<file path="config.mk">
export PLATFORM = asap7
export DESIGN_NAME = fp2int_pipe
export DESIGN_NICKNAME = d
export VERILOG_FILES = /design/src/rtl/fp2int_pipe.sv
export SDC_FILE = /design/constraint.sdc
export NUM_CORES = 1
export LEC_CHECK = 0
export BUFFER_PORTS_ARGS = -buffer_cell BUFx3_ASAP7_75t_R
export CAP_MARGIN = 20
export CORE_UTILIZATION = 61
export CORNER = BC
export DETAILED_ROUTE_END_ITERATION = 10
export PLACE_DENSITY = 0.89
export RECOVER_POWER = 50
export SYNTH_ARGS = -nofsm -noshare
export SYNTH_HDL_FRONTEND = slang
export SYNTH_SLANG_ARGS = --single-unit
</file>
<file path="constraint.sdc">
# times in ps, capacitances in fF
create_clock -name clk -period 430 [get_ports clk]
set_input_delay 86 -clock clk [delete_from_list [all_inputs] [get_ports clk]]
set_output_delay 86 -clock clk [all_outputs]
set_load 5 [all_outputs]
</file>
<file path="src/rtl/fp2int_pipe.sv">
// fp2int_pipe: three-stage float-to-integer converter (DP or SP in, int32/int64 out).
// Stage 1 unpacks and classifies, stage 2 aligns the mantissa, stage 3 rounds,
// range-checks, saturates and raises flags. All stages hold together when the
// output is stalled.
// Build option: define FP2INT_DENORM_FLUSH_EN to flush subnormal inputs to zero.
module fp2int_pipe (
  input  logic        clk,
  input  logic        reset,
  input  logic        in_valid,
  output logic        in_ready,
  input  logic [63:0] op1,
  input  logic [1:0]  P,
  input  logic [2:0]  rm,
  input  logic [1:0]  op_type,
  output logic        out_valid,
  input  logic        out_ready,
  output logic [63:0] IntResult,
  output logic [4:0]  Flags,
  output logic        Denorm
);

  logic advance;
  assign advance  = ~out_valid | out_ready;
  assign in_ready = advance;

  // ---------------- Stage 1: unpack / classify ----------------
  logic               sign_next, nan_next, inf_next, sub_next, big_next;
  logic [63:0]        mant_next;
  logic [6:0]         shift_next;
  logic               exp_all_ones, exp_zero, frac_nz;
  logic [11:0]        exp_eff, bias63;
  logic signed [13:0] shift_full;

  // Decode the operand into a 64-bit mantissa (leading 1 at bit 63) and a right-shift amount.
  always_comb begin
    if (P[0]) begin
      sign_next    = op1[31];
      exp_all_ones = &op1[30:23];
      exp_zero     = ~|op1[30:23];
      frac_nz      = |op1[22:0];
      mant_next    = {~exp_zero, op1[22:0], 40'd0};
      exp_eff      = exp_zero ? 12'd1 : {4'd0, op1[30:23]};
      bias63       = 12'd190;
    end else begin
      sign_next    = op1[63];
      exp_all_ones = &op1[62:52];
      exp_zero     = ~|op1[62:52];
      frac_nz      = |op1[51:0];
      mant_next    = {~exp_zero, op1[51:0], 11'd0};
      exp_eff      = exp_zero ? 12'd1 : {1'b0, op1[62:52]};
      bias63       = 12'd1086;
    end
    // A negative shift means the magnitude is at least 2^64: out of range for every target.
    shift_full = $signed({2'b00, bias63}) - $signed({2'b00, exp_eff});
    big_next   = shift_full[13];
    if (big_next)
      shift_next = 7'd0;
    else if (shift_full > 14'sd127)
      shift_next = 7'd127;
    else
      shift_next = shift_full[6:0];
    nan_next = exp_all_ones & frac_nz;
    inf_next = exp_all_ones & ~frac_nz;
    sub_next = exp_zero & frac_nz;
`ifdef FP2INT_DENORM_FLUSH_EN
    if (sub_next)
      mant_next = 64'd0;
`endif
  end

  logic        v1_reg, sign1_reg, nan1_reg, inf1_reg, sub1_reg, big1_reg, rsv1_reg;
  logic [63:0] mant1_reg;
  logic [6:0]  shift1_reg;
  logic [2:0]  rm1_reg;
  logic [1:0]  type1_reg;

  // Stage 1 register; captures a new operand whenever the pipe advances.
  always_ff @(posedge clk) begin
    if (reset) begin
      v1_reg     <= 1'b0;
      sign1_reg  <= 1'b0;
      nan1_reg   <= 1'b0;
      inf1_reg   <= 1'b0;
      sub1_reg   <= 1'b0;
      big1_reg   <= 1'b0;
      rsv1_reg   <= 1'b0;
      mant1_reg  <= 64'd0;
      shift1_reg <= 7'd0;
      rm1_reg    <= 3'd0;
      type1_reg  <= 2'd0;
    end else if (advance) begin
      v1_reg     <= in_valid;
      sign1_reg  <= sign_next;
      nan1_reg   <= nan_next;
      inf1_reg   <= inf_next;
      sub1_reg   <= sub_next;
      big1_reg   <= big_next;
      rsv1_reg   <= P[1];
      mant1_reg  <= mant_next;
      shift1_reg <= shift_next;
      rm1_reg    <= rm;
      type1_reg  <= op_type;
    end
  end

  // ---------------- Stage 2: align ----------------
  // A 191-bit window keeps every shifted-out bit, so guard and sticky are exact even at shift 127.
  logic [190:0] shifted;
  assign shifted = {mant1_reg, 127'd0} >> shift1_reg;

  logic        v2_reg, sign2_reg, nan2_reg, inf2_reg, sub2_reg, big2_reg, rsv2_reg;
  logic        guard2_reg, sticky2_reg;
  logic [63:0] int2_reg;
  logic [2:0]  rm2_reg;
  logic [1:0]  type2_reg;

  // Stage 2 register: integer part plus guard/sticky of the aligned mantissa.
  always_ff @(posedge clk) begin
    if (reset) begin
      v2_reg      <= 1'b0;
      sign2_reg   <= 1'b0;
      nan2_reg    <= 1'b0;
      inf2_reg    <= 1'b0;
      sub2_reg    <= 1'b0;
      big2_reg    <= 1'b0;
      rsv2_reg    <= 1'b0;
      guard2_reg  <= 1'b0;
      sticky2_reg <= 1'b0;
      int2_reg    <= 64'd0;
      rm2_reg     <= 3'd0;
      type2_reg   <= 2'd0;
    end else if (advance) begin
      v2_reg      <= v1_reg;
      sign2_reg   <= sign1_reg;
      nan2_reg    <= nan1_reg;
      inf2_reg    <= inf1_reg;
      sub2_reg    <= sub1_reg;
      big2_reg    <= big1_reg;
      rsv2_reg    <= rsv1_reg;
      guard2_reg  <= shifted[126];
      sticky2_reg <= |shifted[125:0];
      int2_reg    <= shifted[190:127];
      rm2_reg     <= rm1_reg;
      type2_reg   <= type1_reg;
    end
  end

  // ---------------- Stage 3: round / range / saturate ----------------
  logic        inc, oor, invalid, inexact, denorm_next;
  logic [64:0] mag;
  logic [63:0] max_val, min_val, signed_val, result_next;

  // Round the magnitude, check it against the target range and pick the final value.
  always_comb begin
    inc = 1'b0;
    case (rm2_reg)
      3'b001:  inc = 1'b0;
      3'b010:  inc = sign2_reg & (guard2_reg | sticky2_reg);
      3'b011:  inc = ~sign2_reg & (guard2_reg | sticky2_reg);
      3'b100:  inc = guard2_reg;
      default: inc = guard2_reg & (sticky2_reg | int2_reg[0]);
    endcase
    mag     = {1'b0, int2_reg} + {64'd0, inc};
    oor     = 1'b0;
    max_val = 64'hFFFF_FFFF_FFFF_FFFF;
    min_val = 64'd0;
    case (type2_reg)
      2'b00: begin
        oor     = sign2_reg ? (mag > 65'h0_8000_0000_0000_0000) : (mag[64] | mag[63]);
        max_val = 64'h7FFF_FFFF_FFFF_FFFF;
        min_val = 64'h8000_0000_0000_0000;
      end
      2'b01: oor = sign2_reg ? (mag != 65'd0) : mag[64];
      2'b10: begin
        oor     = sign2_reg ? (mag > 65'h0_0000_0000_8000_0000) : (|mag[64:31]);
        max_val = 64'h0000_0000_7FFF_FFFF;
        min_val = 64'hFFFF_FFFF_8000_0000;
      end
      default: oor = sign2_reg ? (mag != 65'd0) : (|mag[64:32]);
    endcase
    invalid    = rsv2_reg | nan2_reg | inf2_reg | big2_reg | oor;
    signed_val = sign2_reg ? (~mag[63:0] + 64'd1) : mag[63:0];
    // int32 results of either signedness are sign-extended from bit 31.
    if (type2_reg[1])
      signed_val = {{32{signed_val[31]}}, signed_val[31:0]};
    if (rsv2_reg)
      result_next = 64'd0;
    else if (invalid)
      result_next = (nan2_reg | ~sign2_reg) ? max_val : min_val;
    else
      result_next = signed_val;
    inexact     = ~invalid & (guard2_reg | sticky2_reg);
    denorm_next = sub2_reg & ~rsv2_reg;
  end

  // Output register; holds while the consumer stalls.
  always_ff @(posedge clk) begin
    if (reset) begin
      out_valid <= 1'b0;
      IntResult <= 64'd0;
      Flags     <= 5'd0;
      Denorm    <= 1'b0;
    end else if (advance) begin
      out_valid <= v2_reg;
      IntResult <= result_next;
      Flags     <= {invalid, 3'b000, inexact};
      Denorm    <= denorm_next;
    end
  end

endmodule

</file>
==> results of run 1 <==
==> cell type report <==
type	instances	area share [%]
inverter	210	3.11
clock inverter	7	0.497
timing repair buffer	241	7.08
tie	3	0.0443
tap	158	1.56
clock buffer	16	1.56
sequential	218	21.5
multi-input combinational	1821	64.7
==> stage by stage <==
stage / utilization (%) / TNS [ps] / total power [mW] / hold WS [ps] / cells
finish: 65.0 / 0 / 3.15 / 35.6 / 2674
global route: 65.0 / -0.717 / 3.22 / 35.9 / 2674
CTS: 65.1 / 0 / 3.14 / 35.8 / 2670
detailed placement: 63.7 / -5.84 / 2.54 / 35.6 / 2647
global placement: 63.7 / 0 / 2.52 / 35.5 / 2647
floorplan: - / 0 / 2.30 / 34.4 / 2455
==> power by group through the flow <==
stage | clock [mW] | sequential, mW | combinational [mW]
detailed placement | 0 | 1.00 | 1.54
floorplan | 0 | 1.00 | 1.29
CTS | 0.621 | 0.980 | 1.54
finish | 0.619 | 0.980 | 1.55
global route | 0.642 | 0.984 | 1.60
global placement | 0 | 1.00 | 1.52
==> worst paths after layout <==
kind / startpoint / end / slack [ps] / cells past startpoint
max: int2_reg[33] / IntResult[30] / 5 / 13
min: IntResult[19] / IntResult[19] / 36 / 1
max reg2reg: int2_reg[33] / IntResult[30] / 5 / 13
min reg2reg: IntResult[19] / IntResult[19] / 36 / 1
==> cell usage in the layout (no fill, tap or decap), types with 50 or more instances in the layout <==
cell type	instances
AND2x2	176
OR4x1	58
AND3x1	178
AO21x1	183
OA211x2	168
XNOR2x2	78
OA21x2	88
BUFx2	72
NAND2x1	144
INVx1	209
AO22x1	61
NOR2x1	50
DFFHQNx1	214
OR2x2	50
OR3x1	234
BUFx3	153
==> cells in the mapped netlist, drive strengths merged (6+ instances only) <==
cell    number  share of area [%]
AND3       179                5.6
OA21        88                3.2
AND5        10               0.48
INV        210                3.3
DFFHQN     218                 23
AOI22       16               0.83
OA31         9               0.70
AO32        35                1.5
OA211      168                7.0
AOI21       49                2.0
BUF        203                5.6
OR4         63                2.3
OA22         6               0.31
XOR2        12               0.69
OR5         24                1.0
AND4        34                1.2
AO21       185                5.8
AO221       10               0.53
AO22        63                3.0
AOI211      12               0.75
NOR2        52                1.6
AO31        12                1.0
OR2         51                1.6
OAI22       40                2.1
XNOR2       80                4.6
NAND2      145                4.5
AND2       177                5.5
OR3        236                7.4
NOR3         6               0.34
OAI21       48                2.0
==> metal layers <==
| metal | routed length [um] | part of all wire [%] | track usage [%] |
|---|---|---|---|
| M2 | 2210 | 33 | 31.4 |
| M4 | 788 | 12 | 2.36 |
| M5 | 318 | 4.7 | 4.51 |
| M7 | 0 | 0 | 0 |
| M3 | 3460 | 51 | 30.1 |
| M6 | 9 | 0.13 | 0 |
==> repair_timing <==
action	CTS	global route
resized for setup	3	9
hold endpoints to repair	0	0
setup endpoints to repair	23	35
pin swaps	0	3
setup buffers	0	4
==> cell families after synthesis <==
family                     count (synthesis)  share of synthesized area [%]
AOI/OAI and AO/OA                        748                           31.2
xor gates and xnor gates                  92                           5.28
adders and majority gates                  1                         0.0469
buffers and inverters                    413                           8.91
DFF                                      218                           22.7
other                                      1                         0.0156
and+or+nand+nor                          980                           31.9
==> critical path, delay by kind of cell (launching register included) <==
family	cells	cell delay (ps)
AO/OA/AOI/OAI	5	94
AND/OR/NAND/NOR	7	233
buffers and inverters	1	25
flip-flops	1	52
==> results_dict.tcl, run 1 <==
set metrics [dict create \
    multi_input_area_sq_um 192 \
    antenna_left 0 \
    critPathArrivalTime_ps 477 \
    p_clk_share_pct 19.6 \
    hold_path_class "reg -> reg" \
    leakage_nw 203 \
    areaGrowthSynthToFinish_pct 5.77 \
    start_util_pct 61.4 \
    grt_usage_pct 14.1 \
    ys_seq_elements 218 \
    slowest_stage "DFFHQNx2" \
    fmax_mhz 2350 \
    crit_required_ps 481 \
    setup_ws_ps 4.57 \
    power_frac_comb_pct 49.2 \
    num_vias 23562 \
    p_int_mw 1.97 \
    critPathMaxFanout 17 \
    drv_slew 172 \
    tritoncts "built" \
    first_iter_violations 769 \
    rsz0062_at_grt "yes" \
    clockRootBuffer "BUFx8" \
    end_kind "register" \
    tightest_slew_ps 585 \
    rows 79 \
    syn_area_per_cell_sq_um 0.114 \
    violations "max-capacitance violations, max-slew violations" \
    seqPwrFrac_pct 31.1 \
    ir_worst_vdd_mv 9.19 \
    core_area_sq_um 456 \
    switching_power_mw 1.18 \
    ys_seq_area_share_pct 22.7 \
    io_buffer_count 143 \
    synth_cells 2453 \
    final-seq-area_sq_um 63.6 \
    drtPass1Iterations 4 \
    grt_pass1_wl_mm 10.4 \
    numCtsBuffers 14 \
    routedWlPerCell_um 2.54 \
    path_cells "OR4x1 -> OR5x1 -> OR4x2 -> OR3x2 -> AOI22x1 -> AND5x2 -> AND5x1 -> AO22x2 -> AO22x2 -> AND2x4 -> OAI21x1 -> BUFx6f -> OAI22x1" \
    powerDensity_nw_per_um2 10600 \
    start_kind "register" \
    grt_pass1_vias 20656 \
    drc 0 \
    dp_slack_ps -1.28 \
    nNetsFinal 2584 \
    yosys_warnings 1 \
    drive_gt1_share_pct 35.5 \
    cts_hold_buf 0 \
    clkSlewWorstSetupHoldPaths_ps 15 \
    synthFlopType "DFFHQNx1" \
    clockBufferDepth 3 \
    critPathKind "reg -> reg" \
    maxCapViolCount 1 \
    place_area_sq_um 291 \
    setup_viol 0 \
    die_w_um 23.4 \
    hold_violations 0 \
    clkSinkCount 218 \
    critPathMaxStageDelay_ps 52 \
    relSlewSlack_pct -82.9 \
    routed_wl_mm 6.78 \
    diodes 0 \
    finalCriticalPeriod_ps 425 \
    die_y_um 23.4 \
    finalInstanceArea_sq_um 296 \
    hpwl_mm 5.38 \
    n_fill_cell 2314 \
    async_flop_share_pct 0 \
    p_sw_share_pct 37.4 \
    grt_max_degree 172 \
    dieArea_sq_um 549 \
    crit_top_cell "AO22x2" \
    globalplace.congestion 0.657 \
    synth.distinct_cells 52 \
    fin_skew_ps 5.16 \
    syn-cell-area_sq_um 280 \
    num_io_pins 147 \
    clkLatencyLatePin_ps 64 \
    outcome "complete, but fails checks" \
    htree_levels 1 \
    period_share_pct 98.9 \
    grt.overflow.total 0 \
    drt-vias-per-instance 8.81 \
]
Power figures use the tool's default switching activity.
==> run 2: changes to the inputs <==
- clock period: 430 -> 395 ps (I/O delays scaled with it)
==> results_dict.tcl, run 2 (synthesized netlist as in run 1, its figures left out) <==
set metrics [dict create \
    ir_worst_vdd_mv 11.0 \
    clockRootBuffer "BUFx8" \
    ff2ff_path_depth 15 \
    p_int_mw 2.28 \
    p_clk_share_pct 19.1 \
    critPathMaxStageDelay_ps 43 \
    place_area_sq_um 303 \
    relSlewSlack_pct 36.9 \
    violations "negative setup slack" \
    rows 79 \
    clkSinkCount 218 \
    diodes 0 \
    finalInstanceArea_sq_um 313 \
    crit_top_cell "BUFx3" \
    antenna_left 0 \
    grt_max_degree 98 \
    io_buffer_count 143 \
    dieArea_sq_um 549 \
    drc 0 \
    powerDensity_nw_per_um2 11500 \
    fmax_mhz 2440 \
    start_util_pct 61.4 \
    drtPass1Iterations 4 \
    critPathMaxFanout 10 \
    nNetsFinal 2740 \
    die_w_um 23.4 \
    leakage_nw 226 \
    period_share_pct 104 \
    final_common_cell "BUFx3" \
    postLayoutCoreUtil_pct 68.7 \
    critPathKind "reg -> reg" \
    maxCapViolCount 0 \
    globalplace.congestion 0.668 \
    tightest_slew_ps 202 \
    clockBufferDepth 3 \
    drv_slew 0 \
    power_frac_comb_pct 51.4 \
    grt_pass1_vias 21596 \
    p_sw_share_pct 36.6 \
    finalCriticalPeriod_ps 410 \
    setup_ws_ps -14.7 \
    clkSlewWorstSetupHoldPaths_ps 15 \
    fin_skew_ps 7.93 \
    outcome "complete, but fails checks" \
    numCtsBuffers 14 \
    final.setup.tns_ps -575 \
    core_area_sq_um 456 \
    hold_violations 0 \
    grt_pass1_wl_mm 10.9 \
    crit_required_ps 445 \
    path_cells "OR4x2 -> BUFx3 -> OR3x1 -> OR4x1 -> NOR3x1 -> AO22x1 -> AND5x2 -> AND4x1 -> AO32x1 -> BUFx3 -> AOI221x1 -> OA31x2 -> BUFx6f -> AO21x1 -> AOI21x1" \
    whs_ps 31.0 \
    slowest_stage "DFFHQNx2" \
    seqPwrFrac_pct 29.5 \
    die_y_um 23.4 \
    drive_gt1_share_pct 39.7 \
    rsz0062_at_grt "yes" \
    htree_levels 1 \
    finalPower_mw 3.60 \
    tritoncts "built" \
    layout_common_cells "350 x BUFx3, 232 x OR3x1, 212 x DFFHQNx1" \
    routed_wl_mm 7.17 \
    hold_path_class "in -> reg" \
    hpwl_mm 5.59 \
    drt-vias-per-instance 8.64 \
    first_iter_violations 743 \
    end_kind "register" \
    num_vias 24470 \
    areaGrowthSynthToFinish_pct 11.9 \
    critPathArrivalTime_ps 460 \
    num_io_pins 147 \
    clkLatencyLatePin_ps 66 \
    routedWlPerCell_um 2.53 \
    grt_usage_pct 14.8 \
    setup_viol 60 \
    switching_power_mw 1.32 \
    start_kind "register" \
    grt.overflow.total 0 \
    min_path_cells 2 \
]
run 2: changes by cell type in the layout (fill, tap and decap cells not counted), moves of 4 or more:
cell and delta:
BUFx3 +197, BUFx2 -71, BUFx4f +4, BUFx6f +24
run 2: cell type report:
class | instances | area (sq um)
Multi-Input combinational cell | 1824 | 193
Fill cell | 2073 | 143
Sequential cell | 218 | 63.7
Timing Repair Buffer | 394 | 37.1
Inverter | 210 | 9.21
Clock buffer | 19 | 5.12
Tap cell | 158 | 4.61
Clock inverter | 5 | 0.948
Tie cell | 3 | 0.131
run 2: worst paths after layout:
kind         slack, ps           from       endpoint
min reg2reg         35  IntResult[27]  IntResult[27]
max                -15   int2_reg[16]  IntResult[43]
min                 31     op_type[1]   type1_reg[1]
max reg2reg        -15   int2_reg[16]  IntResult[43]
run 2: through the flow:
step | setup WS, ps | instances
5_1_grt | -20.6 | 2831
2_1_floorplan | -13.7 | 2455
3_5_place_dp | -9.18 | 2769
3_3_place_gp | -4.20 | 2769
4_1_cts | -5.27 | 2819
6_report | -14.7 | 2831
run 2: power groups by stage:
stage | Combinational, mW | Sequential (mW) | Clock (mW)
3_5_place_dp | 1.77 | 1.09 | 0
6_report | 1.85 | 1.06 | 0.689
4_1_cts | 1.80 | 1.06 | 0.688
2_1_floorplan | 1.42 | 1.09 | 0
5_1_grt | 1.90 | 1.07 | 0.712
3_3_place_gp | 1.75 | 1.08 | 0
run 2: timing repair:
item,4_1_cts,5_1_grt
pin swaps,15,21
setup buffers,18,12
resized for setup,22,14
hold buffers,0,0
gates cloned,8,1
endpoints found under the setup margin,62,65
run 2: worst max-delay path, delay by kind of cell, from the launching register on:
| kind | cells | cell delay, ps |
|---|---|---|
| buffers and inverters | 3 | 50 |
| AND/OR/NAND/NOR | 6 | 173 |
| AO/OA/AOI/OAI | 6 | 123 |
| flip-flops | 1 | 43 |
run 2: routing by layer:
layer,wire (um),global-route usage (%),part of all wire [%],up-vias
M2,2260,32.0,32,12813
M1,-,-,-,9272
M4,880,2.85,12,265
M5,309,4.16,4.3,10
M6,6,0.0112,0.084,2
M7,7,0.132,0.098,-
M3,3700,32.5,52,2108
==> run 3: changes to the inputs <==
- TNS_END_PERCENT: default -> 30
==> results_dict.tcl, run 3 (synthesized netlist as in run 1, its figures left out) <==
set metrics [dict create \
    drt-m2-wl_mm 2.27 \
    seqPwrFrac_pct 30.1 \
    postLayoutCoreUtil_pct 67.5 \
    final-seq-area_sq_um 63.7 \
    use_m2_pct 31.6 \
    drv_slew 0 \
    p_sw_share_pct 36.4 \
    fmax_mhz 2460 \
    start_kind "register" \
    final_common_cell "BUFx3" \
    io_buffer_count 143 \
    core_area_sq_um 456 \
    tightest_slew_ps 221 \
    clkSinkCount 218 \
    clockBufferDepth 3 \
    wl_m4_um 812 \
    grt_pass1_vias 20931 \
    grt_util_m3_pct 31.3 \
    power_frac_comb_pct 51.0 \
    n_fill_cell 2206 \
    drive_gt1_share_pct 38.7 \
    num_io_pins 147 \
    grt_pass1_wl_mm 10.7 \
    min_path_cells 2 \
    die_y_um 23.4 \
    diodes 0 \
    maxCapViolCount 0 \
    grt_use_m4_pct 2.71 \
    p_int_mw 2.25 \
    layout_common_cells "264 x BUFx3, 232 x OR3x1, 211 x DFFHQNx1" \
    clkSlewWorstSetupHoldPaths_ps 14 \
    grt.busiest_layer "M2" \
    fin_skew_ps 5.83 \
    nNetsFinal 2699 \
    finalPower_mw 3.53 \
    hpwl_mm 5.60 \
    start_util_pct 61.4 \
    wl_m3_mm 3.58 \
    outcome "complete, but fails checks" \
    grt_max_degree 76 \
    clockRootBuffer "BUFx8" \
    first_iter_violations 861 \
    tritoncts "built" \
    end_kind "register" \
    areaGrowthSynthToFinish_pct 9.91 \
    finalCriticalPeriod_ps 406 \
    final.setup.tns_ps -418 \
    hold_path_class "in -> reg" \
    leakage_nw 219 \
    drtPass1Iterations 4 \
    cts_hold_buf 0 \
    grt_usage_pct 14.5 \
    dieArea_sq_um 549 \
    violations "negative setup slack" \
    multi_input_area_sq_um 192 \
    numCtsBuffers 13 \
    num_vias 24197 \
    crit_required_ps 445 \
    setup_viol 62 \
    place_area_sq_um 299 \
    powerDensity_nw_per_um2 11500 \
    drt-vias-per-instance 8.68 \
    switching_power_mw 1.29 \
    hold_violations 0 \
    ff2ff_path_depth 14 \
    critPathArrivalTime_ps 456 \
    rsz0062_at_grt "yes" \
    finalInstanceArea_sq_um 308 \
    relSlewSlack_pct 31.0 \
    htree_levels 1 \
    drc 0 \
    setup_ws_ps -11.0 \
    grt.overflow.total 0 \
    antenna_left 0 \
    rows 79 \
    ir_worst_vdd_mv 7.80 \
    critPathMaxFanout 10 \
    routed_wl_mm 7.01 \
    dp_slack_ps -2.86 \
    p_clk_share_pct 18.9 \
    critPathKind "reg -> reg" \
    die_w_um 23.4 \
    clkLatencyLatePin_ps 66 \
    globalplace.congestion 0.666 \
    period_share_pct 103 \
    routedWlPerCell_um 2.52 \
]
-- run 3: worst max-delay path, cell delays in order (launching register included) --
cell and delay [ps]:
DFFHQNx1 48, XNOR2x1 22, OR4x1 33, OA21x2 22, BUFx6f 18, OR3x1 29
AO22x1 25, OR5x1 37, OR4x1 33, AOI21x1 14, AO221x2 28, AND2x4 21
OAI21x1 19, BUFx3 26, OAI22x1 11
-- run 3: routing by layer --
layer	vias up	share of wire [%]
M7	-	0
M6	0	0.071
M5	6	4.8
M4	280	12
M3	1988	51
M2	12737	32
M1	9186	-
-- run 3: worst paths after layout --
check / from / to / slack (ps)
hold reg to reg: IntResult[3] / IntResult[3] / 36
setup / recovery: rm2_reg[0] / IntResult[0] / -11
hold / removal: op_type[1] / type1_reg[1] / 34
setup reg to reg: rm2_reg[0] / IntResult[0] / -11
-- run 3: repair_timing --
item	in CTS	in global routing
gates resized for setup	8	19
setup buffers	8	21
pin swaps	22	23
endpoints found under the hold margin	0	0
endpoints found under the setup margin	51	65
gates cloned	3	2
-- run 3: area by class of cell --
type | instances | area share, %
inverter | 210 | 2.99
multi-input combinational | 1822 | 62.4
timing repair buffer | 356 | 10.5
sequential | 218 | 20.7
tie | 3 | 0.0426
clock buffer | 19 | 1.66
clock inverter | 2 | 0.218
tap | 158 | 1.50
-- run 3: power by group through the flow --
stage                     combinational [mW]  sequential, mW  clock (mW)
final                                   1.80            1.06       0.668
after global routing                    1.85            1.07       0.691
after CTS                               1.76            1.06       0.666
after detailed placement                1.75            1.09           0
after global placement                  1.73            1.09           0
after floorplan                         1.41            1.09           0
-- run 3: through the flow --
| stage | instances | hold WS [ps] |
|---|---|---|
| 2_1_floorplan | 2455 | 34.4 |
| 3_3_place_gp | 2733 | 35.4 |
| 3_5_place_dp | 2733 | 35.5 |
| 4_1_cts | 2765 | 32.9 |
| 5_1_grt | 2788 | 30.2 |
| 6_report | 2788 | 34.4 |
